`src/rtl/soc_rom_arbiter_pkg.sv`:
```
// Shared definitions for the boot-ROM arbiter: FSM states and the boot window
// constants, also used by the bus decoder.
package soc_rom_arbiter_pkg;

  typedef enum logic [1:0] {
    ST_IDLE   = 2'd0,
    ST_ACCESS = 2'd1,
    ST_RESP   = 2'd2
  } arb_state_e;

  localparam int unsigned ROM_ADDR_W = 24;
  localparam logic [23:0] ROM_BASE   = 24'hffe000;
  localparam int unsigned ROM_WIN_W  = 12;

endpackage

```
`src/rtl/soc_rom_arbiter_rr_arb2.sv`:
```
// Two-way round-robin grant; rr_last remembers the winner of the last tie so
// the other port wins the next one.
module soc_rr_arb2 (
  input  logic       clk,
  input  logic       rst_n,
  input  logic [1:0] req,
  input  logic       take,
  output logic       gnt
);

  logic rr_last;

  always_comb begin
    gnt = req[1];
    if (req == 2'b11) gnt = ~rr_last;
  end

  // Only a tie moves the pointer; a lone requester does not disturb it.
  always_ff @(posedge clk) begin
    if (!rst_n) begin
      rr_last <= 1'b1;
    end else if (take && req == 2'b11) begin
      rr_last <= gnt;
    end
  end

endmodule

```
`src/rtl/soc_rom_arbiter.sv`:
```
// Boot-ROM port shared by instruction fetch (port 0) and data bus (port 1):
// arbitration, window decode, programmable wait states, ack/err responses.
module soc_rom_arbiter
  import soc_rom_arbiter_pkg::*;
#(
  parameter int unsigned       ADDR_W      = ROM_ADDR_W,
  parameter int unsigned       DW          = 16,
  parameter logic [ADDR_W-1:0] BASE        = ADDR_W'(ROM_BASE),
  parameter int unsigned       WIN_W       = ROM_WIN_W,
  parameter int unsigned       WAIT_STATES = 0
) (
  input  logic              i_clk,
  input  logic              i_rst_n,
  input  logic              m0_cyc,
  input  logic              m0_stb,
  input  logic              m0_we,
  input  logic [ADDR_W-1:0] m0_adr,
  output logic              m0_ack,
  output logic              m0_err,
  output logic [DW-1:0]     m0_dat,
  input  logic              m1_cyc,
  input  logic              m1_stb,
  input  logic              m1_we,
  input  logic [ADDR_W-1:0] m1_adr,
  output logic              m1_ack,
  output logic              m1_err,
  output logic [DW-1:0]     m1_dat,
  output logic [ADDR_W-1:0] rom_addr,
  input  logic [DW-1:0]     rom_data,
  output logic              o_busy
);

  arb_state_e        state, state_nxt;
  logic [1:0]        req;
  logic              gnt;
  logic              gnt_q;
  logic              err_q;
  logic [3:0]        cnt_q;
  logic              sel_we;
  logic [ADDR_W-1:0] sel_adr;
  logic [ADDR_W-1:0] win_off;
  logic              hit;
  logic              bad;
  logic              gnt_cyc;

  assign req = {m1_cyc & m1_stb, m0_cyc & m0_stb};

  soc_rr_arb2 u_arb (
    .clk   (i_clk),
    .rst_n (i_rst_n),
    .req   (req),
    .take  (state == ST_IDLE),
    .gnt   (gnt)
  );

  assign sel_we  = gnt ? m1_we  : m0_we;
  assign sel_adr = gnt ? m1_adr : m0_adr;
  // Modular offset so addresses below BASE wrap high and miss the window.
  assign win_off = sel_adr - BASE;
  assign hit     = (win_off >> WIN_W) == '0;
  assign bad     = sel_we | ~hit;
  assign gnt_cyc = gnt_q ? m1_cyc : m0_cyc;

  always_ff @(posedge i_clk) begin
    if (!i_rst_n) state <= ST_IDLE;
    else          state <= state_nxt;
  end

  always_comb begin
    state_nxt = state;
    m0_ack    = 1'b0;
    m0_err    = 1'b0;
    m1_ack    = 1'b0;
    m1_err    = 1'b0;
    o_busy    = (state != ST_IDLE);
    case (state)
      ST_IDLE: begin
        if (|req) state_nxt = bad ? ST_RESP : ST_ACCESS;
      end
      ST_ACCESS: begin
        if (!gnt_cyc)            state_nxt = ST_IDLE;
        else if (cnt_q == '0)    state_nxt = ST_RESP;
      end
      ST_RESP: begin
        state_nxt = ST_IDLE;
        m0_ack    = ~gnt_q & ~err_q;
        m0_err    = ~gnt_q &  err_q;
        m1_ack    =  gnt_q & ~err_q;
        m1_err    =  gnt_q &  err_q;
      end
      default: state_nxt = ST_IDLE;
    endcase
  end

  always_ff @(posedge i_clk) begin
    if (!i_rst_n) begin
      gnt_q    <= 1'b0;
      err_q    <= 1'b0;
      cnt_q    <= '0;
      rom_addr <= '0;
      m0_dat   <= '0;
      m1_dat   <= '0;
    end else begin
      case (state)
        ST_IDLE: begin
          if (|req) begin
            gnt_q <= gnt;
            err_q <= bad;
            if (bad) begin
              if (gnt) m1_dat <= '0;
              else     m0_dat <= '0;
            end else begin
              rom_addr <= sel_adr;
              cnt_q    <= 4'(WAIT_STATES);
            end
          end
        end
        ST_ACCESS: begin
          if (gnt_cyc) begin
            if (cnt_q != '0) cnt_q <= cnt_q - 4'd1;
            else if (gnt_q)  m1_dat <= rom_data;
            else             m0_dat <= rom_data;
          end
        end
        default: ;
      endcase
    end
  end

endmodule

```
`config.mk`:
```
export PLATFORM = asap7
export DESIGN_NAME = soc_rom_arbiter
export DESIGN_NICKNAME = d
export VERILOG_FILES = /design/src/rtl/soc_rom_arbiter_pkg.sv /design/src/rtl/soc_rom_arbiter_rr_arb2.sv /design/src/rtl/soc_rom_arbiter.sv
export SDC_FILE = /design/constraint.sdc
export NUM_CORES = 1
export LEC_CHECK = 0
export ABC_AREA = 1
export BUFFER_PORTS_ARGS = -buffer_cell BUFx2_ASAP7_75t_R
export CAP_MARGIN = 25
export CORE_MARGIN = 1
export CORE_UTILIZATION = 35
export CORNER = TC
export DETAILED_ROUTE_END_ITERATION = 8
export GPL_ROUTABILITY_DRIVEN = 0
export HOLD_SLACK_MARGIN = 2.0
export PLACE_DENSITY = 0.63
export SLEW_MARGIN = 20
export SYNTH_ARGS = -nofsm -noshare
export SYNTH_HDL_FRONTEND = slang
export SYNTH_SLANG_ARGS = --single-unit
```
`constraint.sdc`:
```
# times in ps, capacitances in fF
create_clock -name i_clk -period 750 [get_ports i_clk]
set_input_delay 75 -clock i_clk [delete_from_list [all_inputs] [get_ports i_clk]]
set_output_delay 75 -clock i_clk [all_outputs]
set_load 0.5 [all_outputs]
```
`asap7_excerpts/config.mk`:
```
# Some lines of asap7/config.mk
# The design's config.mk overrides what is set with ?=.
export DONT_USE_CELLS          = *x1p*_ASAP7* *xp*_ASAP7*
export DONT_USE_CELLS          += SDF* ICG*
export MIN_ROUTING_LAYER       ?= M2
export MIN_CLK_ROUTING_LAYER   ?= M4
export MAX_ROUTING_LAYER       ?= M7
```
`asap7_excerpts/tech.lef`:
```
# Some lines of asap7/lef/asap7_tech_1x_201209.lef
LAYER M1
  TYPE ROUTING ;
  DIRECTION VERTICAL ;
  PITCH 0.036 ;
  WIDTH 0.018 ;
END M1
LAYER M2
  TYPE ROUTING ;
  DIRECTION HORIZONTAL ;
  WIDTH 0.018 ;
  PITCH 0.045 0.036 ;
END M2
LAYER M3
  TYPE ROUTING ;
  DIRECTION VERTICAL ;
  PITCH 0.036 ;
  WIDTH 0.018 ;
END M3
LAYER M4
  TYPE ROUTING ;
  DIRECTION HORIZONTAL ;
  PITCH 0.048 ;
  WIDTH 0.024 ;
END M4
LAYER M5
  TYPE ROUTING ;
  DIRECTION VERTICAL ;
  PITCH 0.048 ;
  WIDTH 0.024 ;
END M5
LAYER M6
  TYPE ROUTING ;
  DIRECTION HORIZONTAL ;
  PITCH 0.064 ;
  WIDTH 0.032 ;
END M6
LAYER M7
  TYPE ROUTING ;
  DIRECTION VERTICAL ;
  PITCH 0.064 ;
  WIDTH 0.032 ;
  TYPE ROUTING ;
  DIRECTION VERTICAL ;
END M7
# Some lines of asap7/lef/asap7sc7p5t_28_R_1x_220121a.lef
SITE asap7sc7p5t
  CLASS CORE ;
  SIZE 0.054 BY 0.270 ;
END asap7sc7p5t
```
`asap7_excerpts/setRC.tcl`:
```
# Some lines of asap7/setRC.tcl
# Resistance in kohm and capacitance in fF, per um of wire. Final timing uses extracted values instead.
set_layer_rc -layer M2 -resistance 4.62311E-02 -capacitance 1.84542E-01
set_layer_rc -layer M3 -resistance 3.63251E-02 -capacitance 1.53955E-01
set_layer_rc -layer M4 -resistance 2.03083E-02 -capacitance 1.89434E-01
set_layer_rc -layer M5 -resistance 1.93005E-02 -capacitance 1.71593E-01
set_layer_rc -layer M6 -resistance 1.18619E-02 -capacitance 1.76146E-01
set_layer_rc -layer M7 -resistance 1.25311E-02 -capacitance 1.47030E-01
set_wire_rc -signal -resistance 3.23151E-02 -capacitance 1.73323E-01
set_wire_rc -clock -resistance 5.13971E-02 -capacitance 1.44549E-01
```
`asap7_excerpts/cells.lib`:
```
/* Parts of the Liberty data used for synthesis and timing (excerpt, values as in the source). It
   holds, for a selection of cell families, the type with the most instances after synthesis (run
   1). It also covers part of the worst setup path after layout (run 1). Delay tables are given for
   some arcs of that path. All files have the units and conditions of the first. Other cells,
   attributes and tables are omitted. */
/* asap7/lib/NLDM/asap7sc7p5t_AO_RVT_TT_nldm_211120.lib.gz */
library (asap7sc7p5t_AO_RVT_TT_nldm_211120) {
  delay_model : table_lookup;
  capacitive_load_unit (1,ff);
  leakage_power_unit : "1pW";
  time_unit : "1ps";
  voltage_unit : "1V";
  nom_temperature : 25;
  nom_voltage : 0.7;
  operating_conditions (PVT_0P7V_25C) {
    process : 1;
    temperature : 25;
    voltage : 0.7;
  }
  cell (AOI21x1_ASAP7_75t_R) {
    area : 0.11664;
    leakage_power () {
      value : 126.959;
    }
    pin (Y) {
      direction : output;
      function : "(!A1 * !B) + (!A2 * !B)";
      max_capacitance : 23.04;
    }
    pin (A1) {
      direction : input;
      capacitance : 1.11252;
    }
    pin (A2) {
      direction : input;
      capacitance : 0.963289;
    }
    pin (B) {
      direction : input;
      capacitance : 1.13437;
    }
  }
}
/* asap7/lib/NLDM/asap7sc7p5t_INVBUF_RVT_TT_nldm_220122.lib.gz */
library (asap7sc7p5t_INVBUF_RVT_TT_nldm_211120) {
  cell (INVx1_ASAP7_75t_R) {
    area : 0.04374;
    leakage_power () {
      value : 51.1588;
    }
    pin (Y) {
      direction : output;
      function : "!A";
      max_capacitance : 46.08;
    }
    pin (A) {
      direction : input;
      capacitance : 0.619928;
    }
  }
}
/* asap7/lib/NLDM/asap7sc7p5t_OA_RVT_TT_nldm_211120.lib.gz */
library (asap7sc7p5t_OA_RVT_TT_nldm_211120) {
  lu_table_template (delay_template_7x7_x1) {
    variable_1 : input_net_transition;
    variable_2 : total_output_net_capacitance;
  }
  cell (OAI21x1_ASAP7_75t_R) {
    area : 0.11664;
    pin (Y) {
      direction : output;
      function : "(!A1 * !A2) + (!B)";
      max_capacitance : 46.08;
      timing () {
        related_pin : "A1";
        timing_sense : negative_unate;
        timing_type : combinational;
        cell_rise (delay_template_7x7_x1) {
          index_1 ("5, 10, 20, 40, 80, 160, 320");
          index_2 ("0.72, 1.44, 2.88, 5.76, 11.52, 23.04, 46.08");
          values ( \
            "10.3316, 13.1814, 18.8372, 30.0249, 52.3277, 96.8692, 185.869", \
            "11.8486, 14.727, 20.4185, 31.5702, 53.9106, 98.4307, 187.404", \
            "14.9952, 18.023, 23.7343, 34.8714, 57.1136, 101.681, 190.586", \
            "19.4931, 23.4895, 30.292, 41.7025, 63.7443, 108.134, 197.146", \
            "25.6414, 30.8957, 39.9554, 54.438, 77.4349, 121.961, 210.727", \
            "34.0132, 41.0289, 53.0984, 72.1754, 102.44, 149.52, 238.686", \
            "46.4748, 55.475, 71.1027, 96.6761, 136.315, 198.535, 293.891" \
          );
        }
      }
    }
    pin (A1) {
      direction : input;
      capacitance : 1.1124;
    }
    pin (A2) {
      direction : input;
      capacitance : 0.952497;
    }
    pin (B) {
      direction : input;
      capacitance : 1.25069;
    }
  }
}
/* asap7/lib/NLDM/asap7sc7p5t_SEQ_RVT_TT_nldm_220123.lib */
library (asap7sc7p5t_SEQ_RVT_TT_nldm_220123) {
  cell (DFFHQNx1_ASAP7_75t_R) {
    area : 0.2916;
    leakage_power () {
      value : 229.737;
    }
    pin (QN) {
      direction : output;
      function : "IQN";
      max_capacitance : 46.08;
    }
    pin (CLK) {
      direction : input;
      capacitance : 0.474736;
    }
    pin (D) {
      direction : input;
      capacitance : 0.558822;
    }
    ff (IQN,IQNN) {
      clocked_on : "CLK";
      next_state : "!D";
    }
  }
}
/* asap7/lib/NLDM/asap7sc7p5t_SIMPLE_RVT_TT_nldm_211120.lib.gz */
library (asap7sc7p5t_SIMPLE_RVT_TT_nldm_211120) {
  lu_table_template (delay_template_7x7_x1) {
    variable_1 : input_net_transition;
    variable_2 : total_output_net_capacitance;
  }
  cell (NAND2x1_ASAP7_75t_R) {
    area : 0.08748;
    leakage_power () {
      value : 91.2355;
    }
    pin (Y) {
      direction : output;
      function : "(!A) + (!B)";
      max_capacitance : 46.08;
    }
    pin (A) {
      direction : input;
      capacitance : 0.990183;
    }
    pin (B) {
      direction : input;
      capacitance : 0.990331;
    }
  }
  cell (NOR2x2_ASAP7_75t_R) {
    area : 0.1458;
    pin (Y) {
      direction : output;
      function : "(!A * !B)";
      max_capacitance : 92.16;
      timing () {
        related_pin : "A";
        timing_sense : negative_unate;
        timing_type : combinational;
        cell_fall (delay_template_7x7_x1) {
          index_1 ("5, 10, 20, 40, 80, 160, 320");
          index_2 ("1.44, 2.88, 5.76, 11.52, 23.04, 46.08, 92.16");
          values ( \
            "8.76278, 11.2455, 16.0231, 25.4734, 44.2764, 81.7924, 156.787", \
            "10.4477, 12.9059, 17.7242, 27.2258, 45.9804, 83.4659, 158.431", \
            "13.5865, 16.426, 21.2654, 30.7164, 49.3939, 86.9304, 161.945", \
            "18.053, 21.9103, 27.9938, 37.7915, 56.8479, 94.0475, 168.771", \
            "24.284, 29.2631, 37.7358, 50.7992, 71.1425, 108.77, 183.167", \
            "32.8852, 39.7277, 51.1371, 69.0059, 96.1744, 137.75, 212.391", \
            "44.9719, 53.9471, 69.1675, 93.7369, 130.099, 186.405, 269.296" \
          );
        }
      }
    }
    pin (A) {
      direction : input;
      capacitance : 1.93079;
    }
    pin (B) {
      direction : input;
      capacitance : 2.05083;
    }
  }
}
```
Use of the excerpt's cells after synthesis (run 1)
Cells by type: INVx1 (number 90, total area 3.937 um^2); AOI21x1 (number 77, total area 8.981 um^2); DFFHQNx1 (number 65, total area 18.954 um^2); NAND2x1 (number 58, total area 5.074 um^2); OAI21x1 (number 38, total area 4.432 um^2); NOR2x2 (number 4, total area 0.583 um^2); other types (23) (number 173, total area 18.910 um^2); all cells (number 505, total area 60.872 um^2).

Cell delays on the worst setup path of the routed design (run 1)
With extracted wires. A load is pins plus wire; the timer also models wire resistance, so a delay can differ from the table's value at that load.

Path kind: register -> register. Clock arrival at the launching flip-flop: 61.6 ps.

Arcs: DFFHQNx1 (pins CLK->QN, edges rise->fall, wire delay to the input 0.0 ps, input slew 20.9 ps, fanout 3, load 3.34 fF, cell delay 66.1 ps); OAI21x1 (pins A1->Y, edges fall->rise, wire delay to the input 0.3 ps, input slew 38.7 ps, fanout 11, load 12.70 fF, cell delay 67.1 ps); BUFx3 (pins A->Y, edges rise->rise, wire delay to the input 1.8 ps, input slew 121.3 ps, fanout 21, load 18.44 fF, cell delay 60.3 ps); NAND2x1 (pins B->Y, edges rise->fall, wire delay to the input 4.1 ps, input slew 64.0 ps, fanout 1, load 0.99 fF, cell delay 16.5 ps); NAND2x1 (pins A->Y, edges fall->rise, wire delay to the input 0.0 ps, input slew 20.0 ps, fanout 1, load 1.06 fF, cell delay 17.2 ps); NOR2x1 (pins A->Y, edges rise->fall, wire delay to the input 0.1 ps, input slew 18.0 ps, fanout 1, load 1.36 fF, cell delay 15.4 ps); NAND3x1 (pins B->Y, edges fall->rise, wire delay to the input 0.1 ps, input slew 16.2 ps, fanout 2, load 3.03 fF, cell delay 25.4 ps); NOR2x2 (pins A->Y, edges rise->fall, wire delay to the input 0.7 ps, input slew 39.5 ps, fanout 3, load 3.56 fF, cell delay 23.1 ps); AOI21x1 (pins A2->Y, edges fall->rise, wire delay to the input 0.4 ps, input slew 24.0 ps, fanout 11, load 15.08 fF, cell delay 70.1 ps); BUFx6f (pins A->Y, edges rise->rise, wire delay to the input 2.3 ps, input slew 141.6 ps, fanout 22, load 31.68 fF, cell delay 57.8 ps); NAND3x1 (pins A->Y, edges rise->fall, wire delay to the input 4.2 ps, input slew 57.5 ps, fanout 1, load 1.05 fF, cell delay 16.2 ps); AOI21x1 (pins A2->Y, edges fall->rise, wire delay to the input 0.1 ps, input slew 25.1 ps, fanout 1, load 0.63 fF, cell delay 14.6 ps).

Arrival time: 525.5 ps. Data required time: 796.0 ps. Setup slack: 270.5 ps.

==> results.md, run 1 <==
* Post-synthesis sequential area ratio at 31.14%
* Setup Skew at 3.534 ps
* Measured slew at the worst slew-check pin at 188.1 ps
* Sw Ratio at 32.29%
* Peak supply drop at 0.001305 V
* Syn Inst Count at 505
* Placed Area at 71.02 um2
* Synthesized area at 60.87 um2
* Post-DR vias/cell at 6.102
* CTS Root Cell: BUFx4
* Clock sinks at 65
* Xor/xnor share of the synthesized area at 0%
* Most frequent cells in the layout: BUFx2 (136), INVx1 (89), AOI21x1 (77), DFFHQNx1 (65), NAND2x1 (58)
* Compound-Gate Fraction of Synth Area at 24.72%
* Clock Pin Slew Worst Setup and Hold Paths at 22 ps
* Ys Warns at 1
* Htree depth at 3
* HP Class: in2reg
* Ys flop type: DFFHQNx1
* Input/output buffers at 132
* Max-cap violations at 0
* Slowest-stage cell, CP: AOI21x1
* Highest clock rate at 2.086 GHz
* CP Max Fanout at 22
* Post-Syn Nets at 577
* CP Capture Type: flop
* Starting Density at 35.79%
* Maximum clock insertion buffer count at 2
* Endpoints failing hold at 0
* Combinational fraction of design power at 23.8%
* Setup bufs post-CTS at 0
* Leakage power at 0.06371 uW
* Number of gates resized after CTS at 0
* DIE AREA at 230.6 um2
* Pin count of the biggest net entering global routing at 40
* Setup tns final at 0 ps
* Internal at 164.0 uW
* Flop pwr share at 43.5%
* Fin crit period at 479.5 ps
* Slew margin rel. at 41.22%
* DRC at 0
* Critical path data required time at 796 ps
* Commonest non-fill, non-tap cell in the layout: BUFx2
* Standard-cell rows at 48
* Kind of critical path: reg2reg
* Grt ovf at 0
* PwrDens at 3311 nW/um2
* Area share of fa/ha/maj cells after synthesis at 0%
* Critical path arrival at 525 ps
* Via count at 4430
* Die Y at 15.19 um
* Vias in the first global route at 4339
* Combinational family with the most area after synthesis: simple AND/OR/NAND/NOR gates
* Area grow syn2layout at 20.17%
* Final Hold Slack at 48.54 ps
* Drt pass-1 iters at 4
* Crit path launch type: flop
* Hold bufs inserted after CTS at 0
* Share of layout cells above drive strength 1 at 31.43%
* Die width at 15.19 um
* CORE AREA at 170.1 um2
* DRT iter0 DRCs at 64
* Worst-path cell chain: OAI21x1 > BUFx3 > NAND2x1 > NAND2x1 > NOR2x1 > NAND3x1 > NOR2x2 > AOI21x1 > BUFx6f > NAND3x1 > AOI21x1
* Async SR Flop Fraction at 0%
* # fillers at 890
* Largest stage delay on the critical path at 70 ps
* Clk pwr share at 32.7%
* Net Sw Power at 78.20 uW
* First-pass GRT wire length at 2.047 mm
* Antenna cells at 0
* Design Area, Final at 73.15 um2
* Placed wire-length estimate at 1.027 mm
* Synth cell types at 29
* Worst skew pair latency at 62 ps
* Post-layout nets at 697
* Final setup viols at 0
* # IOs at 133
* Syn Area/Cell at 0.1205 um2
* Routed WL at 1.283 mm
* Status: completed
* CTS tree: built
* FF/Latch Area at 18.95 um2
* Number of CTS-inserted buffers at 9
* Area of the multi-input gates at 34.64 um2
* Tot GR Track Use at 6.979%
* RSZ-0062 raised after global routing: false
* Period utilisation layout at 63.93%
* Final Slew Violations at 0
* Routed wire per std cell at 1.767 um
* Antenna Nets Post-Route at 0
* FF+latch count, synth at 65
* Post-synthesis simple-gate area fraction at 32.19%
[cell type report]
| type | count | area share [%] |
|---|---|---|
| Clock inverter | 1 | 0.09966 |
| Sequential cell | 65 | 25.91 |
| Timing Repair Buffer | 142 | 14.75 |
| Multi-Input combinational cell | 314 | 47.36 |
| Clock buffer | 15 | 2.412 |
| Inverter | 93 | 5.641 |
| Tap cell | 96 | 3.827 |
[stage by stage]
stage                     instances  total power [uW]  setup slack [ps]  util (%)
after floorplan                 505             159.8             393.4         -
after global placement          706             167.2             228.7     41.59
after detailed placement        708             167.8             226.2     41.76
after CTS                       724             244.3             269.9     42.84
after global routing            726             249.6             245.6     43.01
final                           726             242.2             270.5     43.01
[synth_stat cells, types with 4 or more instances]
cell / n / area (um2)
AND3x1: 20 / 1.750
NAND3x1: 34 / 5.453
AOI21x1: 77 / 8.981
BUFx6f: 4 / 0.5832
BUFx2: 18 / 1.312
OAI21x1: 38 / 4.432
OR3x1: 13 / 1.137
NAND2x1: 58 / 5.074
INVx1: 90 / 3.937
NOR2x1: 20 / 1.750
NAND2x2: 8 / 1.166
AO21x1: 7 / 0.6124
BUFx3: 5 / 0.4374
AND2x2: 19 / 1.662
DFFHQNx1: 65 / 18.95
NOR2x2: 4 / 0.5832
AND4x1: 4 / 0.4082
[worst paths after layout]
| path | start | to | slack [ps] | cells past startpoint |
|---|---|---|---|---|
| max | u_arb.rr_last$_SDFFE_PN1P_ | m0_dat[14]$_SDFFE_PN0P_ | 271 | 11 |
| min | m1_adr[6] | rom_addr[6]$_SDFFE_PN0P_ | 49 | 4 |
| max reg2reg | u_arb.rr_last$_SDFFE_PN1P_ | m0_dat[14]$_SDFFE_PN0P_ | 271 | 11 |
| min reg2reg | rom_addr[17]$_SDFFE_PN0P_ | rom_addr[17]$_SDFFE_PN0P_ | 54 | 1 |
[critical path: cells and delay by family (launching register included)]
family,cells,cell delay [ps]
and+or+nand+nor,6,114
buffers and inverters,2,118
DFF,1,66
AOI/OAI and AO/OA,3,152
[routing by layer]
metal | routed length, um | vias to the layer above | GRT usage, % | share of wire (%)
M7 | 0 | - | 0 | 0
M6 | 0 | 0 | 0 | 0
M5 | 58 | 0 | 2.029 | 4.5
M4 | 150 | 67 | 3.588 | 12
M3 | 592 | 265 | 13.35 | 46
M2 | 481 | 2252 | 15.13 | 37
M1 | - | 1846 | - | -
[sequential cells by signal, indices dropped and copies added, names as in the netlist]
register and count:
rom_addr 24, m0_dat 16, m1_dat 16, cnt_q 4
state 2, err_q 1, gnt_q 1, u_arb.rr_last 1
[power by group through the flow]
stage / combinational [uW] / sequential (uW) / clock, uW
after floorplan: 51.2 / 109 / 0
after global placement: 57.5 / 110 / 0
after detailed placement: 58.2 / 110 / 0
after CTS: 58.2 / 105 / 80.7
after global routing: 60.7 / 105 / 83.4
final: 57.8 / 105 / 79.1
[kinds of logic after synthesis]
| kind of cell | count (synthesis) |
|---|---|
| AO/OA/AOI/OAI | 130 |
| buffers and inverters | 126 |
| flip-flops | 65 |
| AND/OR/NAND/NOR | 184 |
Note: power is estimated with default switching activity, not from simulation.
==> inputs of run 2 (changes only) <==
--- a/config.mk
+++ b/config.mk
@@ -5,7 +5,7 @@
 export SDC_FILE = /design/constraint.sdc
 export NUM_CORES = 1
 export LEC_CHECK = 0
-export ABC_AREA = 1
+export ABC_AREA = 0
 export BUFFER_PORTS_ARGS = -buffer_cell BUFx2_ASAP7_75t_R
 export CAP_MARGIN = 25
 export CORE_MARGIN = 1
@@ -14,7 +14,7 @@
 export DETAILED_ROUTE_END_ITERATION = 8
 export GPL_ROUTABILITY_DRIVEN = 0
 export HOLD_SLACK_MARGIN = 2.0
-export PLACE_DENSITY = 0.63
+export PLACE_DENSITY = 0.65
 export SLEW_MARGIN = 20
 export SYNTH_ARGS = -nofsm -noshare
 export SYNTH_HDL_FRONTEND = slang
==> constraint.sdc (replaced) <==
# times in ps, capacitances in fF
create_clock -name i_clk -period 480 [get_ports i_clk]
set_input_delay 48 -clock i_clk [delete_from_list [all_inputs] [get_ports i_clk]]
set_output_delay 48 -clock i_clk [all_outputs]
set_load 0.5 [all_outputs]
==> results.md, run 2 <==
* Highest clock rate at 2.705 GHz (+30%)
* Design Area, Final at 59.60 um2 (-19%)
* PwrDens at 5442 nW/um2 (+64%)
* Pin count of the biggest net entering global routing at 53 (+33%)
* Clock Pin Slew Worst Setup and Hold Paths at 21 ps (about the same)
* Share of layout cells above drive strength 1 at 46.68% (+15 points)
* Yosys top cell area share at 39.24% (+8.1 points)
* Period utilisation layout at 77.01% (+13 points)
* Final Slew Violations at 0 (unchanged)
* Setup bufs post-CTS at 0 (unchanged)
* RSZ-0062 raised after global routing: false
* Syn Area/Cell at 0.1232 um2 (+2.2%)
* M3 WL post-DR at 486 um (-18%)
* # fillers at 725 (-19%)
* Fin crit period at 369.7 ps (-109.8 ps)
* DRC at 0 (unchanged)
* Routed WL at 1.075 mm (-16%)
* Critical path arrival at 427 ps (-98 ps)
* CTS Root Cell: BUFx4
* # IOs at 133 (unchanged)
* Top post-synthesis cells by area: DFFHQNx1 (39%), OA211x2 (7.5%), AOI21x1 (6.5%), INVx1 (6.4%), AND4x1 (5.9%)
* Post-Syn Nets at 464 (-20%)
* Async SR Flop Fraction at 0% (unchanged)
* Maximum clock insertion buffer count at 2 (unchanged)
* Routed wire per std cell at 1.798 um (+1.7%)
* Leading area contributor after synthesis: DFFHQNx1
* Critical Path Source: state[0]$_SDFFE_PN0P_
* M4 wire len at 128 um (-15%)
* Crit path launch type: flop
* M2 WL at 409 um (-15%)
* Antenna cells at 0 (unchanged)
* Area share of fa/ha/maj cells after synthesis at 0% (unchanged)
* Most frequent cells in the layout: BUFx2 (136), INVx1 (71), DFFHQNx1 (65), OA211x2 (31), AND4x1 (28)
* Kind of critical path: reg2reg
* Xor/xnor share of the synthesized area at 0.3320% (+0.33 points)
* Area grow syn2layout at 23.39%
* Clock sinks at 65 (unchanged)
* Top Registers: rom_addr: 24 flops, m0_dat: 16 flops, m1_dat: 16 flops
* CTS tree: built
* Setup tns final at 0 ps (unchanged)
* Post-layout nets at 579 (-17%)
* Syn Inst Count at 392 (-22%)
* Status: completed
* Final setup viols at 0 (unchanged)
* Post-synthesis simple-gate area fraction at 19.44% (-13 points)
* Hold Path Origin: i_rst_n
* Setup Skew at 3.812 ps (+0.2779 ps)
* Ys flop type: DFFHQNx1
* Compound-Gate Fraction of Synth Area at 28.34% (+3.6 points)
* Most common cell in the netlist: INVx1
* DIE AREA at 189.0 um2 (-18%)
* Number of flip-flops in the largest register at 24 (unchanged)
* Placed Area at 57.77 um2 (-19%)
* Die width at 13.75 um (-9.5%)
* Endpoints failing hold at 0 (unchanged)
* Synthesized area at 48.30 um2 (-21%)
* Grt ovf at 0 (unchanged)
* CP Max Fanout at 32 (+45%)
* Starting Density at 35.51% (-0.29 points)
* Ys Warns at 1 (unchanged)
* Synth cell types at 31 (+6.9%)
* Max-cap violations at 0 (unchanged)
* Hold bufs inserted after CTS at 0 (unchanged)
* Vias in the first global route at 3672 (-15%)
* Post-synthesis sequential area ratio at 39.24% (+8.1 points)
* Slew margin rel. at 43.07% (+1.8 points)
* Htree depth at 3 (unchanged)
* Worst skew pair latency at 61 ps (about the same)
* Max layer used: M5
* Tot GR Track Use at 6.947% (-0.032 points)
* CP Capture Type: flop
* Fin util at 43.81% (+0.80 points)
* Post-DR vias/cell at 6.296 (+3.2%)
* Die Y at 13.75 um (-9.5%)
* Critical path data required time at 537 ps (-259 ps)
* Total Power at 324.4 uW (+34%)
* Antenna Nets Post-Route at 0 (unchanged)
* Leakage power at 0.05883 uW (-7.7%)
* Top reg by flops: rom_addr
* FF+latch count, synth at 65 (unchanged)
* Commonest non-fill, non-tap cell in the layout: BUFx2
* Drt pass-1 iters at 3 (-1)
* Peak supply drop at 0.001533 V (+18%)
* DRT iter0 DRCs at 105 (+64%)
* Reg-to-reg startpoint: state[0]$_SDFFE_PN0P_
* Measured slew at the worst slew-check pin at 182.2 ps (-5.917 ps)
* Placed wire-length estimate at 834.4 um (-19%)
* Combinational family with the most area after synthesis: compound AO/OA/AOI/OAI gates
* Standard-cell rows at 43 (-10%)
* Input/output buffers at 132 (unchanged)
* Number of CTS-inserted buffers at 9 (unchanged)
* First-pass GRT wire length at 1.715 mm (-16%)
* Synth top cells by count: INVx1 (71), DFFHQNx1 (65), OA211x2 (31)
* CORE AREA at 136.0 um2 (-20%)
* Via count at 3765 (-15%)
* HP Class: in2reg
* Number of gates resized after CTS at 0 (unchanged)
## run 2: cell count changes in the layout (fill, tap and decap cells not counted), moves of 24 or more
cell,change
AND4x1,+24
AOI21x1,-50
NAND2x1,-39
OAI21x1,-35
OA211x2,+30
NAND3x1,-31
## run 2: metal layers
metal / GRT usage (%) / up-vias
M1: - / 1560
M2: 14.89 / 1920
M3: 12.53 / 224
M4: 3.975 / 61
M5: 2.933 / 0
M6: 0 / 0
M7: 0 / -
## run 2: worst paths after layout
path | end | cells after the start | slack (ps)
max | m1_dat[14]$_SDFFE_PN0P_ | 7 | 110
min reg2reg | cnt_q[3]$_SDFFE_PN0P_ | 1 | 52
min | u_arb.rr_last$_SDFFE_PN1P_ | 2 | 21
max reg2reg | m1_dat[14]$_SDFFE_PN0P_ | 7 | 110
## run 2: power breakdown
part / leakage [uW] / switching, uW / internal [uW]
clock network: 0.00228 / 55.9 / 67.0
registers: 0.0142 / 2.63 / 161
logic: 0.0423 / 20.5 / 17.1
## run 2: final cells by class
class,instances,area (um2),share of cell area (%)
Clock buffer,15,1.764,2.960
Clock inverter,1,0.07290,0.1223
Timing Repair Buffer,135,9.885,16.59
Sequential cell,65,18.95,31.80
Inverter,72,3.178,5.333
Multi-Input combinational cell,224,23.24,38.99
Tap cell,86,2.508,4.207
## run 2: cells by family after synthesis
| group | count (synthesis) |
|---|---|
| AOI/OAI and AO/OA | 125 |
| and+or+nand+nor | 98 |
| xor gates and xnor gates | 1 |
| DFF | 65 |
| buffers and inverters | 103 |
## run 2: per-stage QoR
step / hold WS, ps / setup WS, ps / cells
2_1_floorplan: 49.73 / 195.9 / 392
3_3_place_gp: 52.30 / 124.5 / 582
3_5_place_dp: 51.95 / 117.4 / 582
4_1_cts: 19.73 / 119.4 / 598
5_1_grt: 19.82 / 97.91 / 598
6_report: 21.16 / 110.3 / 598
## run 2: worst max-delay path, stage by stage, from the launching register on
cell      delay [ps]
DFFHQNx1          91
INVx3             46
AND2x4            48
NAND2x1           28
AOI221x1          21
BUFx3             56
AND4x1            36
OA21x2            24
==> inputs of run 3 (changes only) <==
--- a/config.mk
+++ b/config.mk
@@ -14,7 +14,7 @@
 export DETAILED_ROUTE_END_ITERATION = 8
 export GPL_ROUTABILITY_DRIVEN = 0
 export HOLD_SLACK_MARGIN = 2.0
-export PLACE_DENSITY = 0.65
+export PLACE_DENSITY = 0.67
 export SLEW_MARGIN = 20
 export SYNTH_ARGS = -nofsm -noshare
 export SYNTH_HDL_FRONTEND = slang
==> constraint.sdc (replaced) <==
# times in ps, capacitances in fF
create_clock -name i_clk -period 320 [get_ports i_clk]
set_input_delay 32 -clock i_clk [delete_from_list [all_inputs] [get_ports i_clk]]
set_output_delay 32 -clock i_clk [all_outputs]
set_load 0.5 [all_outputs]
==> results.md, run 3 (synthesis results as in run 2) <==
* Status: completed
* RSZ-0062 raised after global routing: false
* Period utilisation layout at 96.18%
* Placed wire-length estimate at 851.5 um (+2.0%)
* Setup tns final at 0 ps (unchanged)
* Fin crit period at 307.8 ps
* DRC at 0 (unchanged)
* Total Power at 466.2 uW (+44%)
* Worst skew pair latency at 62 ps (about the same)
* Die width at 13.75 um (unchanged)
* CTS tree: built
* Measured slew at the worst slew-check pin at 82.65 ps (-99.52 ps)
* WP depth at 5 (-2)
* Htree depth at 3 (unchanged)
* DIE AREA at 189.0 um2 (unchanged)
* Commonest non-fill, non-tap cell in the layout: BUFx2
* Routed WL at 1.100 mm (+2.3%)
* Max-cap violations at 0 (unchanged)
* Starting Density at 35.51% (unchanged)
* M3 WL post-DR at 511 um (+5.1%)
* Top Registers: rom_addr: 24 flops, m0_dat: 16 flops, m1_dat: 16 flops
* Leakage power at 0.06030 uW (+2.5%)
* Reg-to-reg startpoint: state[0]$_SDFFE_PN0P_
* Tot GR Track Use at 7.130% (+0.18 points)
* Vias in the first global route at 3762 (+2.5%)
* Crit path launch type: flop
* Number of flip-flops in the largest register at 24 (unchanged)
* Fin util at 44.40% (+0.59 points)
* Final Hold Slack at 5.656 ps (-15.50 ps)
* Number of CTS-inserted buffers at 9 (unchanged)
* Hold Path Cell Cnt at 3 (+1)
* Setup bufs post-CTS at 0 (unchanged)
* Placed Area at 58.64 um2 (+1.5%)
* Die Y at 13.75 um (unchanged)
* Input/output buffers at 132 (unchanged)
* M2 WL at 419 um (+2.4%)
* M4 wire len at 113 um (-12%)
* Critical path buffer and inverter count at 4 (+2)
* Share of layout cells above drive strength 1 at 47.80% (+1.1 points)
* Routed wire per std cell at 1.806 um (+0.48%)
* DRT iter0 DRCs at 131 (+25%)
* CP delay by family, top: buffers and inverters
* Reg2reg end: m0_dat[14]$_SDFFE_PN0P_
* CTS Root Cell: BUFx4
* Kind of critical path: reg2out
* Endpoints failing hold at 0 (unchanged)
* Drt pass-1 iters at 4 (+1)
* Critical path data required time at 288 ps (-249 ps)
* Post-layout nets at 590 (+1.9%)
* Largest stage delay on the critical path at 85 ps (-6 ps)
* Via count at 3935 (+4.5%)
* Clock sinks at 65 (unchanged)
* Design Area, Final at 60.40 um2 (+1.3%)
* Top reg by flops: rom_addr
* Slew margin rel. at 74.17% (+31 points)
* Final setup viols at 0 (unchanged)
* CP Max Fanout at 18 (-44%)
* Pin count of the biggest net entering global routing at 48 (-9.4%)
* Antenna Nets Post-Route at 0 (unchanged)
* Maximum clock insertion buffer count at 2 (unchanged)
* Antenna cells at 0 (unchanged)
* Hold Path Origin: rom_data[11]
* Most frequent cells in the layout: BUFx2 (136), INVx1 (71), DFFHQNx1 (65), OA211x2 (31), AND4x1 (28)
* Critical Path Source: state[0]$_SDFFE_PN0P_
* Area grow syn2layout at 25.05%
* Highest clock rate at 3.249 GHz
* Worst-path cell chain: INVx3 > BUFx3 > OR4x1 > INVx1 > BUFx2
* PwrDens at 7717 nW/um2 (+42%)
* # IOs at 133 (unchanged)
* CORE AREA at 136.0 um2 (unchanged)
* Final Slew Violations at 0 (unchanged)
* Grt ovf at 0 (unchanged)
* CP Capture Type: primary output
* Worst Hold Path EP: m0_dat[11]$_SDFFE_PN0P_
* First-pass GRT wire length at 1.776 mm (+3.6%)
* Slowest-stage cell, CP: DFFHQNx1
* Clock Pin Slew Worst Setup and Hold Paths at 23 ps (+3 ps)
* R2r setup slk at 15 ps (-96 ps)
* HP Class: in2reg
* R2R depth at 6 (-1)
* Setup Skew at 4.284 ps (+0.4723 ps)
* Post-DR vias/cell at 6.461 (+2.6%)
* Critical path arrival at 276 ps (-151 ps)
* Standard-cell rows at 43 (unchanged)
* Peak supply drop at 0.002343 V (+53%)
[run 3: cell count changes in the layout (fill, tap and decap cells not counted), sizes merged]
cell	previous run	this run
BUF	150	158
INV	73	76
[run 3: stage by stage]
stage	setup slack [ps]	cells
2_1_floorplan	35.86	392
6_report	12.22	609
4_1_cts	10.43	606
5_1_grt	0.2626	609
3_3_place_gp	28.84	590
3_5_place_dp	23.65	590
[run 3: power by group]
part | internal, uW | total [uW] | switching (uW) | leakage [uW]
registers | 241 | 244 | 2.10 | 0.0142
clock network | 70.5 | 161 | 90.2 | 0.00177
logic | 28.2 | 61.9 | 33.7 | 0.0443
total | 340 | 466 | 126 | 0.0603
[run 3: worst max-delay path by stage]
stage and endpoint:
4_1_cts m1_err, 3_3_place_gp m1_dat[15]$_SDFFE_PN0P_, 5_1_grt m1_err, 6_report m1_err, 3_5_place_dp m0_dat[15]$_SDFFE_PN0P_, 2_1_floorplan m1_dat[1]$_SDFFE_PN0P_
[run 3: area by class of cell]
cell class	count	area, um2
Fill cell	685	75.64
Multi-Input combinational cell	224	23.24
Sequential cell	65	18.95
Timing Repair Buffer	146	10.98
Inverter	72	3.178
Tap cell	86	2.508
Clock buffer	12	1.225
Clock inverter	4	0.3208
[run 3: repair_timing]
item,in CTS,in global routing
hold endpoints to repair,0,3
hold buffers,0,3
gates resized for setup,0,0
[run 3: layer usage]
metal	vias up	part of all wire (%)	global-route usage, %
M4	70	10	3.392
M3	250	46	13.70
M1	1582	-	-
M5	0	5.0	3.172
M2	2033	38	14.77
M6	0	0	0
M7	-	0	0
[run 3: tightest hold or removal path, delay by kind of cell]
family	cells	cell delay, ps
compound gates	1	22
simple gates	1	14
buf+inv	1	16
